===== src/rtl/i2s_pkg.sv =====
// Shared I2S definitions for the transmit master and the slave-mode receive path.
package i2s_pkg;

   localparam int unsigned I2S_WIDTH    = 16;
   localparam logic        I2S_WS_LEFT  = 1'b0;
   localparam logic        I2S_WS_RIGHT = 1'b1;

   typedef logic [I2S_WIDTH-1:0] sample_t;

   typedef struct packed {
      sample_t left;
      sample_t right;
   } stereo_t;

endpackage


===== src/rtl/i2s_master_tx_if.sv =====
// Stereo sample handshake between an audio source and the I2S transmitter.
interface i2s_master_tx_if
   import i2s_pkg::*;
#(
   parameter int unsigned WIDTH = I2S_WIDTH
);
   logic [WIDTH-1:0] left_i;
   logic [WIDTH-1:0] right_i;
   logic             sample_valid_i;
   logic             sample_ready_o;

   modport master (output left_i, output right_i, output sample_valid_i, input sample_ready_o);
   modport slave  (input left_i, input right_i, input sample_valid_i, output sample_ready_o);
endinterface


===== src/rtl/i2s_clk_div.sv =====
// SCLK generator: toggles every DIV_HALF clk cycles and flags the edge about to happen.
module i2s_clk_div
   import i2s_pkg::*;
#(
   parameter int unsigned DIV_HALF = 4
) (
   input  logic clk,
   input  logic rst,
   output logic sclk_out,
   output logic rise_tick_c,
   output logic fall_tick_c
);
   localparam int unsigned CW = (DIV_HALF > 1) ? $clog2(DIV_HALF) : 1;

   logic [CW-1:0] r_div_cnt;
   logic          r_sclk;
   logic          w_term;

   assign w_term      = (r_div_cnt == CW'(DIV_HALF - 1));
   assign rise_tick_c = w_term & ~r_sclk;
   assign fall_tick_c = w_term & r_sclk;
   assign sclk_out    = r_sclk;

   always_ff @(posedge clk or posedge rst) begin
      if (rst) begin
         r_div_cnt <= '0;
         r_sclk    <= 1'b0;
      end else if (w_term) begin
         r_div_cnt <= '0;
         r_sclk    <= ~r_sclk;
      end else begin
         r_div_cnt <= r_div_cnt + CW'(1);
      end
   end
endmodule


===== src/rtl/i2s_master_tx.sv =====
// I2S master transmitter: generates SCLK/WS and shifts out one stereo sample per frame,
// MSB first with the one-bit WS delay; repeats the previous sample on underrun.
module i2s_master_tx
   import i2s_pkg::*;
#(
   parameter int unsigned WIDTH    = I2S_WIDTH,
   parameter int unsigned DIV_HALF = 4
) (
   input  logic           clk,
   input  logic           rst,
   i2s_master_tx_if.slave s_if,
   output logic           sclk_out,
   output logic           ws_out,
   output logic           sdata_out,
   output logic           frame_start_o,
   output logic           underrun_o
);
   localparam int unsigned FW = 2 * WIDTH;
   localparam int unsigned BW = $clog2(FW);

   logic          w_rise_tick;
   logic          w_fall_tick;
   logic [BW-1:0] r_bit_cnt, w_bit_cnt_n, w_b;
   logic [FW-1:0] r_shift, w_shift_n;
   logic [FW-1:0] r_hold, w_hold_n;
   logic [FW-1:0] r_last, w_last_n;
   logic [FW-1:0] w_frame;
   logic          r_hold_full, w_hold_full_n;
   logic          r_ready, w_ready_n;
   logic          r_ws, w_ws_n;
   logic          r_sdata, w_sdata_n;
   logic          r_frame_start, w_frame_start_n;
   logic          r_underrun, w_underrun_n;

   i2s_clk_div #(.DIV_HALF(DIV_HALF)) u_clk_div (
      .clk         (clk),
      .rst         (rst),
      .sclk_out    (sclk_out),
      .rise_tick_c (w_rise_tick),
      .fall_tick_c (w_fall_tick)
   );

   // The divider can never announce both SCLK edges in one clk.
   assert property (@(posedge clk) disable iff (rst) !(w_rise_tick && w_fall_tick));

   always_comb begin
      w_bit_cnt_n     = r_bit_cnt;
      w_shift_n       = r_shift;
      w_hold_n        = r_hold;
      w_last_n        = r_last;
      w_hold_full_n   = r_hold_full;
      w_ws_n          = r_ws;
      w_sdata_n       = r_sdata;
      w_frame_start_n = 1'b0;
      w_underrun_n    = 1'b0;
      w_b             = (r_bit_cnt == BW'(FW - 1)) ? '0 : r_bit_cnt + BW'(1);
      w_frame         = r_hold_full ? r_hold : r_last;

      if (w_fall_tick) begin
         w_bit_cnt_n = w_b;
         w_ws_n      = (w_b >= BW'(WIDTH - 1) && w_b <= BW'(FW - 2)) ? I2S_WS_RIGHT : I2S_WS_LEFT;
         if (w_b == '0) begin
            w_shift_n       = w_frame;
            w_sdata_n       = w_frame[FW-1];
            w_last_n        = w_frame;
            w_frame_start_n = 1'b1;
            w_underrun_n    = ~r_hold_full;
            w_hold_full_n   = 1'b0;
         end else begin
            w_shift_n = r_shift << 1;
            w_sdata_n = r_shift[FW-2];
         end
      end

      // A capture coinciding with an empty-hold boundary lands in the following frame.
      if (s_if.sample_valid_i && r_ready) begin
         w_hold_n      = {s_if.left_i, s_if.right_i};
         w_hold_full_n = 1'b1;
      end

      w_ready_n = ~w_hold_full_n;
   end

   always_ff @(posedge clk or posedge rst) begin
      if (rst) begin
         r_bit_cnt     <= BW'(FW - 1);
         r_shift       <= '0;
         r_hold        <= '0;
         r_last        <= '0;
         r_hold_full   <= 1'b0;
         r_ready       <= 1'b1;
         r_ws          <= I2S_WS_LEFT;
         r_sdata       <= 1'b0;
         r_frame_start <= 1'b0;
         r_underrun    <= 1'b0;
      end else begin
         r_bit_cnt     <= w_bit_cnt_n;
         r_shift       <= w_shift_n;
         r_hold        <= w_hold_n;
         r_last        <= w_last_n;
         r_hold_full   <= w_hold_full_n;
         r_ready       <= w_ready_n;
         r_ws          <= w_ws_n;
         r_sdata       <= w_sdata_n;
         r_frame_start <= w_frame_start_n;
         r_underrun    <= w_underrun_n;
      end
   end

   assign s_if.sample_ready_o = r_ready;
   assign ws_out              = r_ws;
   assign sdata_out           = r_sdata;
   assign frame_start_o       = r_frame_start;
   assign underrun_o          = r_underrun;
endmodule

===== src/flat_wrapper.sv =====
// flat-port wrapper written by rule: the top's interface ports become plain ports
module i2s_master_tx_flat import i2s_pkg::*;
#(
   parameter int unsigned WIDTH    = I2S_WIDTH,
   parameter int unsigned DIV_HALF = 4
)
  (clk, rst, sclk_out, ws_out, sdata_out, frame_start_o, underrun_o, s_if_left_i, s_if_right_i, s_if_sample_valid_i, s_if_sample_ready_o);
  i2s_master_tx_if #(.WIDTH(WIDTH)) s_if_i ();
  input  logic clk;
  input  logic rst;
  output logic sclk_out;
  output logic ws_out;
  output logic sdata_out;
  output logic frame_start_o;
  output logic underrun_o;
  input wire logic [$bits(s_if_i.left_i)-1:0] s_if_left_i;
  input wire logic [$bits(s_if_i.right_i)-1:0] s_if_right_i;
  input wire logic [$bits(s_if_i.sample_valid_i)-1:0] s_if_sample_valid_i;
  output wire logic [$bits(s_if_i.sample_ready_o)-1:0] s_if_sample_ready_o;
  assign s_if_i.left_i = s_if_left_i;
  assign s_if_i.right_i = s_if_right_i;
  assign s_if_i.sample_valid_i = s_if_sample_valid_i;
  assign s_if_sample_ready_o = s_if_i.sample_ready_o;
  i2s_master_tx #(.WIDTH(WIDTH), .DIV_HALF(DIV_HALF)) u_core (.clk(clk), .rst(rst), .s_if(s_if_i), .sclk_out(sclk_out), .ws_out(ws_out), .sdata_out(sdata_out), .frame_start_o(frame_start_o), .underrun_o(underrun_o));
endmodule

===== config.mk =====
export PLATFORM = ihp-sg13g2
export DESIGN_NAME = i2s_master_tx_flat
export DESIGN_NICKNAME = d
export VERILOG_FILES = /design/src/rtl/i2s_pkg.sv /design/src/rtl/i2s_master_tx_if.sv /design/src/rtl/i2s_clk_div.sv /design/src/rtl/i2s_master_tx.sv /design/src/flat_wrapper.sv
export SDC_FILE = /design/constraint.sdc
export NUM_CORES = 1
export LEC_CHECK = 0
export BUFFER_PORTS_ARGS = -buffer_cell sg13g2_buf_4
export CORE_ASPECT_RATIO = 0.8
export CORE_MARGIN = 30
export CORE_UTILIZATION = 40
export DETAILED_ROUTE_END_ITERATION = 10
export GPL_TIMING_DRIVEN = 0
export SYNTH_ARGS = -nofsm -noshare
export SYNTH_HDL_FRONTEND = slang
export SYNTH_HIERARCHICAL = 1
export SYNTH_SLANG_ARGS = --single-unit

===== constraint.sdc =====
create_clock -name clk -period 3.9 [get_ports clk]
set_input_delay 0.585 -clock clk [delete_from_list [all_inputs] [get_ports clk]]
set_output_delay 0.585 -clock clk [all_outputs]
set_load 0.03 [all_outputs]

-- Word-level counts from Yosys, hierarchy flattened
Cells that the tools add are included.
- output and inout bits: 6
- bits of input ports: 35
- flip-flop bits (word level): 109
- reductions and logical operators: 4
- equality and inequality tests: 2
- muxes and demuxes: 13
- bitwise operators: 4
- $lt $le $gt $ge: 2
- $add $sub $neg: 2
- operator list (kind ; count):
    32-bit two-way mux ; 1
    31-bit two-way mux ; 1
    1-bit two-way mux ; 9
    5-bit by 1-bit adder with 5-bit output, second input constant ; 1
    5-bit equality test, second input constant ; 1
    5-bit by 4-bit greater-or-equal comparator with 1-bit output, second input constant ; 1
    5-bit less-or-equal comparator, second input constant ; 1
    5-bit zero test ; 1
    5-bit two-way mux ; 1
    1-bit inverter ; 3
    2-bit by 1-bit adder with 2-bit output, second input constant ; 1
    2-bit equality test, second input constant ; 1
    1-bit logical AND ; 2
    2-bit two-way mux ; 1
    2-bit AND reduction ; 1
    1-bit AND ; 1

-- Longest topological paths before layout
Gate-level depths: netlist of the first run.
- depth after elaboration: 7
- gate-level depth with buffers: 9
- gate-level depth less buffers: 6

-- Hierarchy
The synthesis of the first run kept the hierarchy.
- modules (own cells, without submodules) (module ; times used ; area each (sq um) ; cells an instance):
    i2s_master_tx ; 1 ; 8395.2 ; 344
    i2s_clk_div ; 1 ; 217.7 ; 10

-- Worst setup path after synthesis of the first run
Ideal clock, no wire load.
- path kind: in2reg
- start point: input s_if_sample_valid_i
- end point: register u_core.r_hold[25]
- library setup time: 0.122 ns
- required time: 3.778 ns
- cell stages on the path: 4
- slack: 2.551 ns
- path buffers: 2
- arrival: 1.227 ns
- path through: nor2b_1 -> buf_1 -> buf_1 -> mux2_1
- word-level cells in the longest chain between the ends: 1
- RTL lines (item ; line ; RTL):
    from (decl) ; flat_wrapper.sv:18 ; input wire logic [$bits(s_if_i.sample_valid_i)-1:0] s_if_sample_valid_i;
    1-bit logical AND ; i2s_master_tx.sv:76 ; if (s_if.sample_valid_i && r_ready) begin
    to (signal assigned) ; i2s_master_tx.sv:99 ; r_hold <= w_hold_n;
    to (decl) ; i2s_master_tx.sv:25 ; logic [FW-1:0] r_hold, w_hold_n;
Every way passes these cells.
A chain may end at the register's enable or synchronous reset.

-- Worst setup path in the final report of the first run
- start point: register u_core.u_clk_div.r_div_cnt[0]
- end point: register u_core.r_last[16]
- word-level cells in the longest chain between the ends: 3
- RTL lines (item ; line ; RTL):
    from (decl) ; i2s_clk_div.sv:15 ; logic [CW-1:0] r_div_cnt;
    from (signal assigned) ; i2s_clk_div.sv:32 ; r_div_cnt <= r_div_cnt + CW'(1);
    2-bit equality test ; i2s_clk_div.sv:19 ; assign w_term = (r_div_cnt == CW'(DIV_HALF - 1));
    1-bit AND ; i2s_clk_div.sv:21 ; assign fall_tick_c = w_term & r_sclk;
    named net u_core.w_fall_tick ; i2s_master_tx.sv:22 ; logic w_fall_tick;
    2-bit AND reduction (no line) ; -- ;
    to (signal assigned) ; i2s_master_tx.sv:100 ; r_last <= w_last_n;
    to (decl) ; i2s_master_tx.sv:26 ; logic [FW-1:0] r_last, w_last_n;
The timed path passes the listed nets, and every way through them passes these cells.

==> results of run 1 <==
==> layout by cell type (no fill, tap or decap) <==
cell and count:
inv_1 40, inv_2 1, mux2_1 96, nand2b_1 2, a21o_1 2, nor3_1 2, buf_4 44, a221oi_1 31
nor4_2 1, nor2_1 1, nor2b_1 33, xor2_1 3, a21oi_1 2, dfrbpq_1 109, o21ai_1 2, buf_2 2
buf_8 6, nand2b_2 2, nand2_1 1, buf_16 16, buf_1 47, xnor2_1 4, nand2_2 2, and3_1 1
==> cell type report <==
class / count / area, µm² / share of cell area (%)
clock inverters: 3 / 16.3 / 0.160
inverters: 38 / 209 / 2.04
multi-input cells: 185 / 2790 / 27.3
clock buffers: 17 / 749 / 7.33
plain buffers: 21 / 267 / 2.61
repair buffers: 77 / 849 / 8.31
flip-flops and latches: 109 / 5340 / 52.2
==> power groups by stage <==
stage,clock network [mW],registers (mW),logic [mW]
6_report,0.928,1.97,0.391
5_1_grt,0.979,1.99,0.432
4_1_cts,0.942,1.97,0.395
3_5_place_dp,0,1.98,0.393
3_3_place_gp,0,1.99,0.374
2_1_floorplan,0,1.95,0.309
==> path summary, 6_finish.rpt <==
path | startpoint | endpoint | slack (ns) | cells after the start
worst max-delay path | u_core/u_clk_div/r_div_cnt[0] | u_core/r_last[16] | 2.03 | 10
max in group asynchronous | rst | u_core/r_hold[30] | 2.55 | 5
worst max register to register | u_core/u_clk_div/r_div_cnt[0] | u_core/r_last[16] | 2.03 | 10
worst min register to register | u_core/r_bit_cnt[0] | u_core/r_bit_cnt[0] | 0.29 | 1
worst min-delay path | u_core/r_bit_cnt[0] | u_core/r_bit_cnt[0] | 0.29 | 1
min in group asynchronous | rst | u_core/u_clk_div/sclk_out | 0.54 | 2
==> sequential cells by signal, indices dropped and copies added (netlist names) <==
name	flops
u_core/r_hold	32
u_core/ws_out	1
u_core/r_shift	31
u_core/underrun_o	1
u_core/sdata_out	1
u_core/r_last	32
u_core/frame_start_o	1
u_core/u_clk_div/sclk_out	1
u_core/r_hold_full	1
u_core/u_clk_div/r_div_cnt	2
u_core/s_if.sample_ready_o	1
u_core/r_bit_cnt	5
==> critical path, stage by stage, from the launching register on <==
cell,delay [ns]
dfrbpq_1,0.23
and3_1,0.17
buf_8,0.09
nand2b_2,0.08
nand2b_2,0.18
inv_2,0.10
buf_8,0.09
buf_1,0.23
buf_8,0.15
buf_1,0.22
mux2_1,0.22
==> through the flow <==
stage	util [%]	area, µm²
floorplan	-	8610
global placement	43.7	9190
detailed placement	44.9	9450
CTS	48.6	10200
global route	48.6	10200
finish	48.6	10200
==> layer usage <==
metal | global-route usage, % | share of wire [%]
Metal5 | 0 | 0
Metal4 | 0 | 0.21
Metal3 | 8.42 | 51
Metal2 | 10.3 | 49
==> results.json, run 1 <==
{
  "status": "finished, violations left",
  "violations": "max-fanout violations",
  "holdBufCountCts": 0,
  "area_growth_pct": 18.8,
  "dr.pass1.iters": 4,
  "num_antenna_cells": 0,
  "clockPowerShare_pct": 28.2,
  "cts.path.max_buffers": 2,
  "coreArea_um2": 21000,
  "antenna_found_initial": 0,
  "dr_wl_metal3_um": 7180,
  "p_int_mw": 2.74,
  "pre_cts_ws_ns": 2.03,
  "power.switching_uw": 550,
  "grt_pass1_vias": 3293,
  "fmax_ghz": 0.535,
  "clk_latency_ns": 0.30,
  "rsz0062_at_grt": "false",
  "p_total_mw": 3.29,
  "root_buffer": "buf_8",
  "p_leak_nw": 753,
  "synth_area_um2": 8610,
  "nNetsFinal": 484,
  "syn_nets": 388,
  "numCtsBuffers": 17,
  "max_cap_violations": 0,
  "combPwrFrac_pct": 11.9,
  "die_w_um": 224,
  "hold_viol_final": 0,
  "setup_slack_ns": 2.03,
  "drive_above_1_share_pct": 16.4,
  "io_pins": 41,
  "wl_metal4_um": 30,
  "drv_fanout": 1,
  "fillers": 1161,
  "slew_headroom_pct": 88.7,
  "port-buffer-count": 40,
  "startpoint_type": "flip-flop",
  "path_max_fanout": 8,
  "ant_nets": 0,
  "final_cells": 450,
  "drc": 0,
  "cts_tree": "done",
  "cts_setup_buffers": 0,
  "grt-ovfl-total": 0,
  "critPathArrivalTime_ns": 2.05,
  "vias": 2838,
  "min_path_type": "reg -> reg",
  "drt_iter0_markers": 121,
  "cts_resized": 0,
  "design.die.area_um2": 42800,
  "critPathKind": "reg -> reg",
  "yosys_warnings": 5,
  "post-route-period-util_pct": 47.9,
  "dpl.cell_count": 430,
  "crit_required_ns": 4.08,
  "vdd_ir_drop_max_uv": 3480,
  "htreeDepth": 4,
  "path_clk_slew_ns": 0.03,
  "avgSynthCellArea_um2": 24.4,
  "synth_cells": 353,
  "drt_wl_total_um": 14100,
  "p_seq_share_pct": 59.9,
  "n_tap_cell": 0,
  "grt_max_degree": 17,
  "place.gp.congestion": 0.500,
  "maxSlewViolCount": 0,
  "cp-end-kind": "flip-flop",
  "setup_viol": 0,
  "finClkSkew_ns": 0.00394,
  "grt_pass1_wl_um": 22500,
  "hold_slack_ns": 0.287,
  "wl_metal2_um": 6920,
  "grt_usage_pct": 4.64,
  "finalCriticalPeriod_ns": 1.87,
  "start_util_pct": 40.9,
  "fin_setup_tns_ns": 0,
  "worst_slew_pin_slew_ns": 0.284,
  "fp-row-count": 34,
  "wl_per_cell_um": 31.4,
  "dp_hpwl_um": 10800,
  "switching_share_pct": 16.7,
  "routed_via_density": 6.31,
  "cts_sinks": 109,
  "die_height_um": 191,
  "power.density_nw_per_um2": 322
}
No activity file was read; power rests on OpenSTA's default activity.
==> run 2, diff against run 1 <==
Clock period 3.9 ns to 1.7 ns, I/O delays scaled along.
==> results.json, run 2 (synthesis gave the netlist of run 1 again) <==
{
  "status": "finished, violations left",
  "violations": "max-fanout violations",
  "numCtsBuffers": 17,
  "grt_max_degree": 17,
  "holdBufCountCts": 0,
  "path_clk_slew_ns": 0.03,
  "vdd_ir_drop_max_uv": 10600,
  "reg2reg_depth": 10,
  "grt_usage_pct": 4.49,
  "cp-end-kind": "flip-flop",
  "post-route-period-util_pct": 93.4,
  "dr.pass1.iters": 4,
  "die_w_um": 224,
  "slew_headroom_pct": 89.0,
  "grt_pass1_wl_um": 22000,
  "reg_top3": "u_core/r_hold (32), u_core/r_last (32), u_core/r_shift (31)",
  "grt_pass1_vias": 3259,
  "maxSlewViolCount": 0,
  "nNetsFinal": 485,
  "num_antenna_cells": 0,
  "fp-row-count": 34,
  "port-buffer-count": 40,
  "area_growth_pct": 18.9,
  "design.die.area_um2": 42800,
  "critPathArrivalTime_ns": 1.77,
  "power.density_nw_per_um2": 734,
  "cts_tree": "done",
  "drv_fanout": 1,
  "min_path_type": "in -> reg",
  "layout_common_cells": "109 x dfrbpq_1, 96 x mux2_1, 45 x buf_1",
  "finClkSkew_ns": 0.0135,
  "p_leak_nw": 755,
  "setup_viol": 0,
  "drc": 0,
  "drt_iter0_markers": 88,
  "routed_via_density": 6.33,
  "drive_above_1_share_pct": 17.3,
  "final_common_cell": "dfrbpq_1",
  "wl_per_cell_um": 30.6,
  "finish.utilization_pct": 48.7,
  "grt-ovfl-total": 0,
  "start_util_pct": 40.9,
  "ant_nets": 0,
  "r2r_start": "u_core/u_clk_div/r_div_cnt[0]",
  "min_to": "u_core/r_hold[27]",
  "rsz0062_at_grt": "false",
  "cts.path.max_buffers": 2,
  "critPathKind": "reg -> reg",
  "fmax_ghz": 0.630,
  "drt_wl_total_um": 13800,
  "cts_sinks": 109,
  "htreeDepth": 4,
  "rr_endpoint": "u_core/r_last[11]",
  "fin_setup_tns_ns": 0,
  "hold_viol_final": 0,
  "antenna_found_initial": 0,
  "worst_slew_pin_slew_ns": 0.276,
  "io_pins": 41,
  "max_cap_violations": 0,
  "crit_required_ns": 1.88,
  "path_max_fanout": 8,
  "finalCriticalPeriod_ns": 1.59,
  "vias": 2856,
  "min_path_cells": 2,
  "startpoint_type": "flip-flop",
  "place.gp.congestion": 0.494,
  "root_buffer": "buf_8",
  "clk_latency_ns": 0.30,
  "coreArea_um2": 21000,
  "n_tap_cell": 0,
  "die_height_um": 191,
  "reg2reg_slack_ns": 0.11,
  "dp_hpwl_um": 10700,
  "hold_start": "s_if_left_i[11]"
}
## run 2: cell types whose count changed in the layout (fill, tap and decap cells not counted)
cell / previous run / this run
buf_1: 47 / 45
buf_2: 2 / 5
inv_1: 40 / 39
inv_2: 1 / 2
## run 2: worst max-delay path, cell delays in order, from the launching register on
cell and delay, ns:
dfrbpq_1 0.22, and3_1 0.17, buf_8 0.09, nand2b_2 0.08, nand2b_2 0.14, inv_2 0.08, buf_8 0.09, buf_2 0.15
buf_8 0.11, buf_2 0.15, mux2_1 0.19
## run 2: final cells by class
cell class,count,area (µm²)
multi-input cells,185,2790
fillers,1149,10800
inverters,38,210
repair buffers,78,862
flip-flops and latches,109,5340
plain buffers,21,267
clock buffers,17,749
clock inverters,3,16.3
## run 2: worst max path at each step
stage	from	endpoint	slack [ns]	depth (start not counted)
floorplan	rst	u_core/frame_start_o	0.31	1
finish	u_core/u_clk_div/r_div_cnt[0]	u_core/r_last[11]	0.11	10
CTS	u_core/u_clk_div/r_div_cnt[0]	u_core/r_last[11]	0.01	10
global placement	rst	u_core/r_hold[5]	-0.15	2
detailed placement	u_core/u_clk_div/r_div_cnt[0]	u_core/r_last[15]	-0.17	10
global route	u_core/u_clk_div/r_div_cnt[0]	u_core/r_last[11]	0.006	10
## run 2: stage by stage
stage	setup slack [ns]	total power [mW]	instances	hold slack, ns	cell area (µm²)
after floorplan	0.309	5.17	353	0.256	8610
after global placement	-0.146	5.40	393	0.270	9190
after detailed placement	-0.171	5.44	430	0.274	9460
after CTS	0.0129	7.57	450	0.127	10200
after global routing	0.00564	7.79	451	0.0980	10200
final	0.113	7.51	451	0.142	10200
## run 2: power by group
group | total [mW] | switching, mW | internal (mW)
registers | 4.51 | 0.220 | 4.29
logic | 0.895 | 0.320 | 0.575
clock network | 2.11 | 0.694 | 1.41
## run 2: routing by layer
metal / vias up / part of all wire (%) / track usage (%) / wire length (µm)
Metal4: 0 / 0.43 / 0 / 60
Metal1: 1519 / - / - / -
Metal2: 1324 / 48 / 9.62 / 6570
Metal5: - / 0 / 0 / 0
Metal3: 13 / 52 / 8.44 / 7180
## run 2: repair_timing
item	in CTS	in global routing
resized for setup	3	0
setup buffers	0	1
setup endpoints to repair	24	22
pin swaps	0	0
==> run 3, diff against run 2 <==
Settings changed: GPL_TIMING_DRIVEN 0 to unset.
==> results.json, run 3 (synthesis gave the netlist of run 1 again) <==
{
  "rsz0062_at_grt": "false",
  "dr.pass1.iters": 4,
  "fin_setup_tns_ns": 0,
  "grt_max_degree": 17,
  "p_leak_nw": 765,
  "design.die.area_um2": 42800,
  "reg_top3": "u_core/r_hold (32), u_core/r_last (32), u_core/r_shift (31)",
  "drt_wl_total_um": 13200,
  "holdBufCountCts": 0,
  "setup_slack_ns": 0.189,
  "maxSlewViolCount": 0,
  "grt-ovfl-total": 0,
  "fmax_ghz": 0.662,
  "wl_per_cell_um": 29.8,
  "min_path_cells": 2,
  "setup_viol": 0,
  "nNetsFinal": 476,
  "drive_above_1_share_pct": 16.5,
  "clk_latency_ns": 0.30,
  "start_util_pct": 40.9,
  "dpl-instance-area_um2": 9310,
  "finalCriticalPeriod_ns": 1.51,
  "cts_resized": 0,
  "layout_common_cells": "109 x dfrbpq_1, 96 x mux2_1, 42 x buf_4",
  "cts.path.max_buffers": 2,
  "cts_sinks": 109,
  "num_antenna_cells": 0,
  "drt_iter0_markers": 78,
  "crit_required_ns": 1.88,
  "routed_via_density": 6.18,
  "coreArea_um2": 21000,
  "dpl.cell_count": 422,
  "pre_cts_ws_ns": 0.189,
  "critPathKind": "reg -> reg",
  "reg2reg_depth": 7,
  "cts_tree": "done",
  "max_cap_violations": 0,
  "dp_hpwl_um": 9990,
  "port-buffer-count": 40,
  "path_clk_slew_ns": 0.03,
  "drc": 0,
  "worst_slew_pin_slew_ns": 0.238,
  "cp-end-kind": "flip-flop",
  "status": "finished, violations left",
  "power.density_nw_per_um2": 745,
  "numCtsBuffers": 17,
  "grt_pass1_vias": 3186,
  "hold_viol_final": 0,
  "slew_headroom_pct": 90.5,
  "cts_setup_buffers": 0,
  "min_path_type": "in -> reg",
  "fp-row-count": 34,
  "io_pins": 41,
  "finClkSkew_ns": 0.00911,
  "path_max_fanout": 8,
  "htreeDepth": 4,
  "antenna_found_initial": 0,
  "violations": "max-fanout violations",
  "ant_nets": 0,
  "post-route-period-util_pct": 88.9,
  "drv_fanout": 1,
  "grt_pass1_wl_um": 21200,
  "place.gp.congestion": 0.499,
  "final_cells": 442,
  "vias": 2731,
  "die_height_um": 191,
  "area_growth_pct": 17.1,
  "p_total_mw": 7.51,
  "final_common_cell": "dfrbpq_1",
  "final_area_um2": 10100,
  "hold_slack_ns": 0.145,
  "root_buffer": "buf_8",
  "vdd_ir_drop_max_uv": 5650,
  "die_w_um": 224,
  "critPathArrivalTime_ns": 1.69,
  "n_tap_cell": 0,
  "finish.utilization_pct": 47.9,
  "grt_usage_pct": 4.35,
  "startpoint_type": "flip-flop"
}
run 3: cell types whose count changed in the layout (fill, tap and decap cells not counted):
cell	previous run	this run
buf_1	45	41
buf_8	6	1
buf_2	5	7
buf_4	44	42
run 3: critical path: stages (launching register included):
cell	delay, ns
dfrbpq_1	0.23
and3_1	0.25
nand2b_2	0.12
nand2b_2	0.18
inv_2	0.07
buf_2	0.14
buf_1	0.20
mux2_1	0.20
run 3: area by class of cell:
class	instances	area, µm²
Clock inverter	3	16.3
Sequential cell	109	5340
Timing Repair Buffer	90	971
Multi-Input combinational cell	185	2790
Clock buffer	17	749
Fill cell	1134	11000
Inverter	38	210
run 3: worst paths after layout:
path,start,to,slack (ns)
max,u_core/u_clk_div/r_div_cnt[0],u_core/r_last[15],0.19
min,s_if_left_i[8],u_core/r_hold[24],0.14
max reg2reg,u_core/u_clk_div/r_div_cnt[0],u_core/r_last[15],0.19
min reg2reg,u_core/r_bit_cnt[0],u_core/r_bit_cnt[0],0.29
max in group asynchronous,rst,u_core/r_hold[11],0.93
min in group asynchronous,rst,u_core/r_bit_cnt[0],0.19
run 3: per-layer routing:
metal   routed length (µm)  up-vias  track usage [%]
Metal4                  53        0                0
Metal3                6790        8             8.05
Metal1                   -     1497                -
Metal5                   0        -                0
Metal2                6350     1226             9.47
run 3: power breakdown:
group	internal, mW	total [mW]	switching (mW)
clock	1.41	2.11	0.695
combinational	0.574	0.885	0.311
sequential	4.29	4.52	0.226
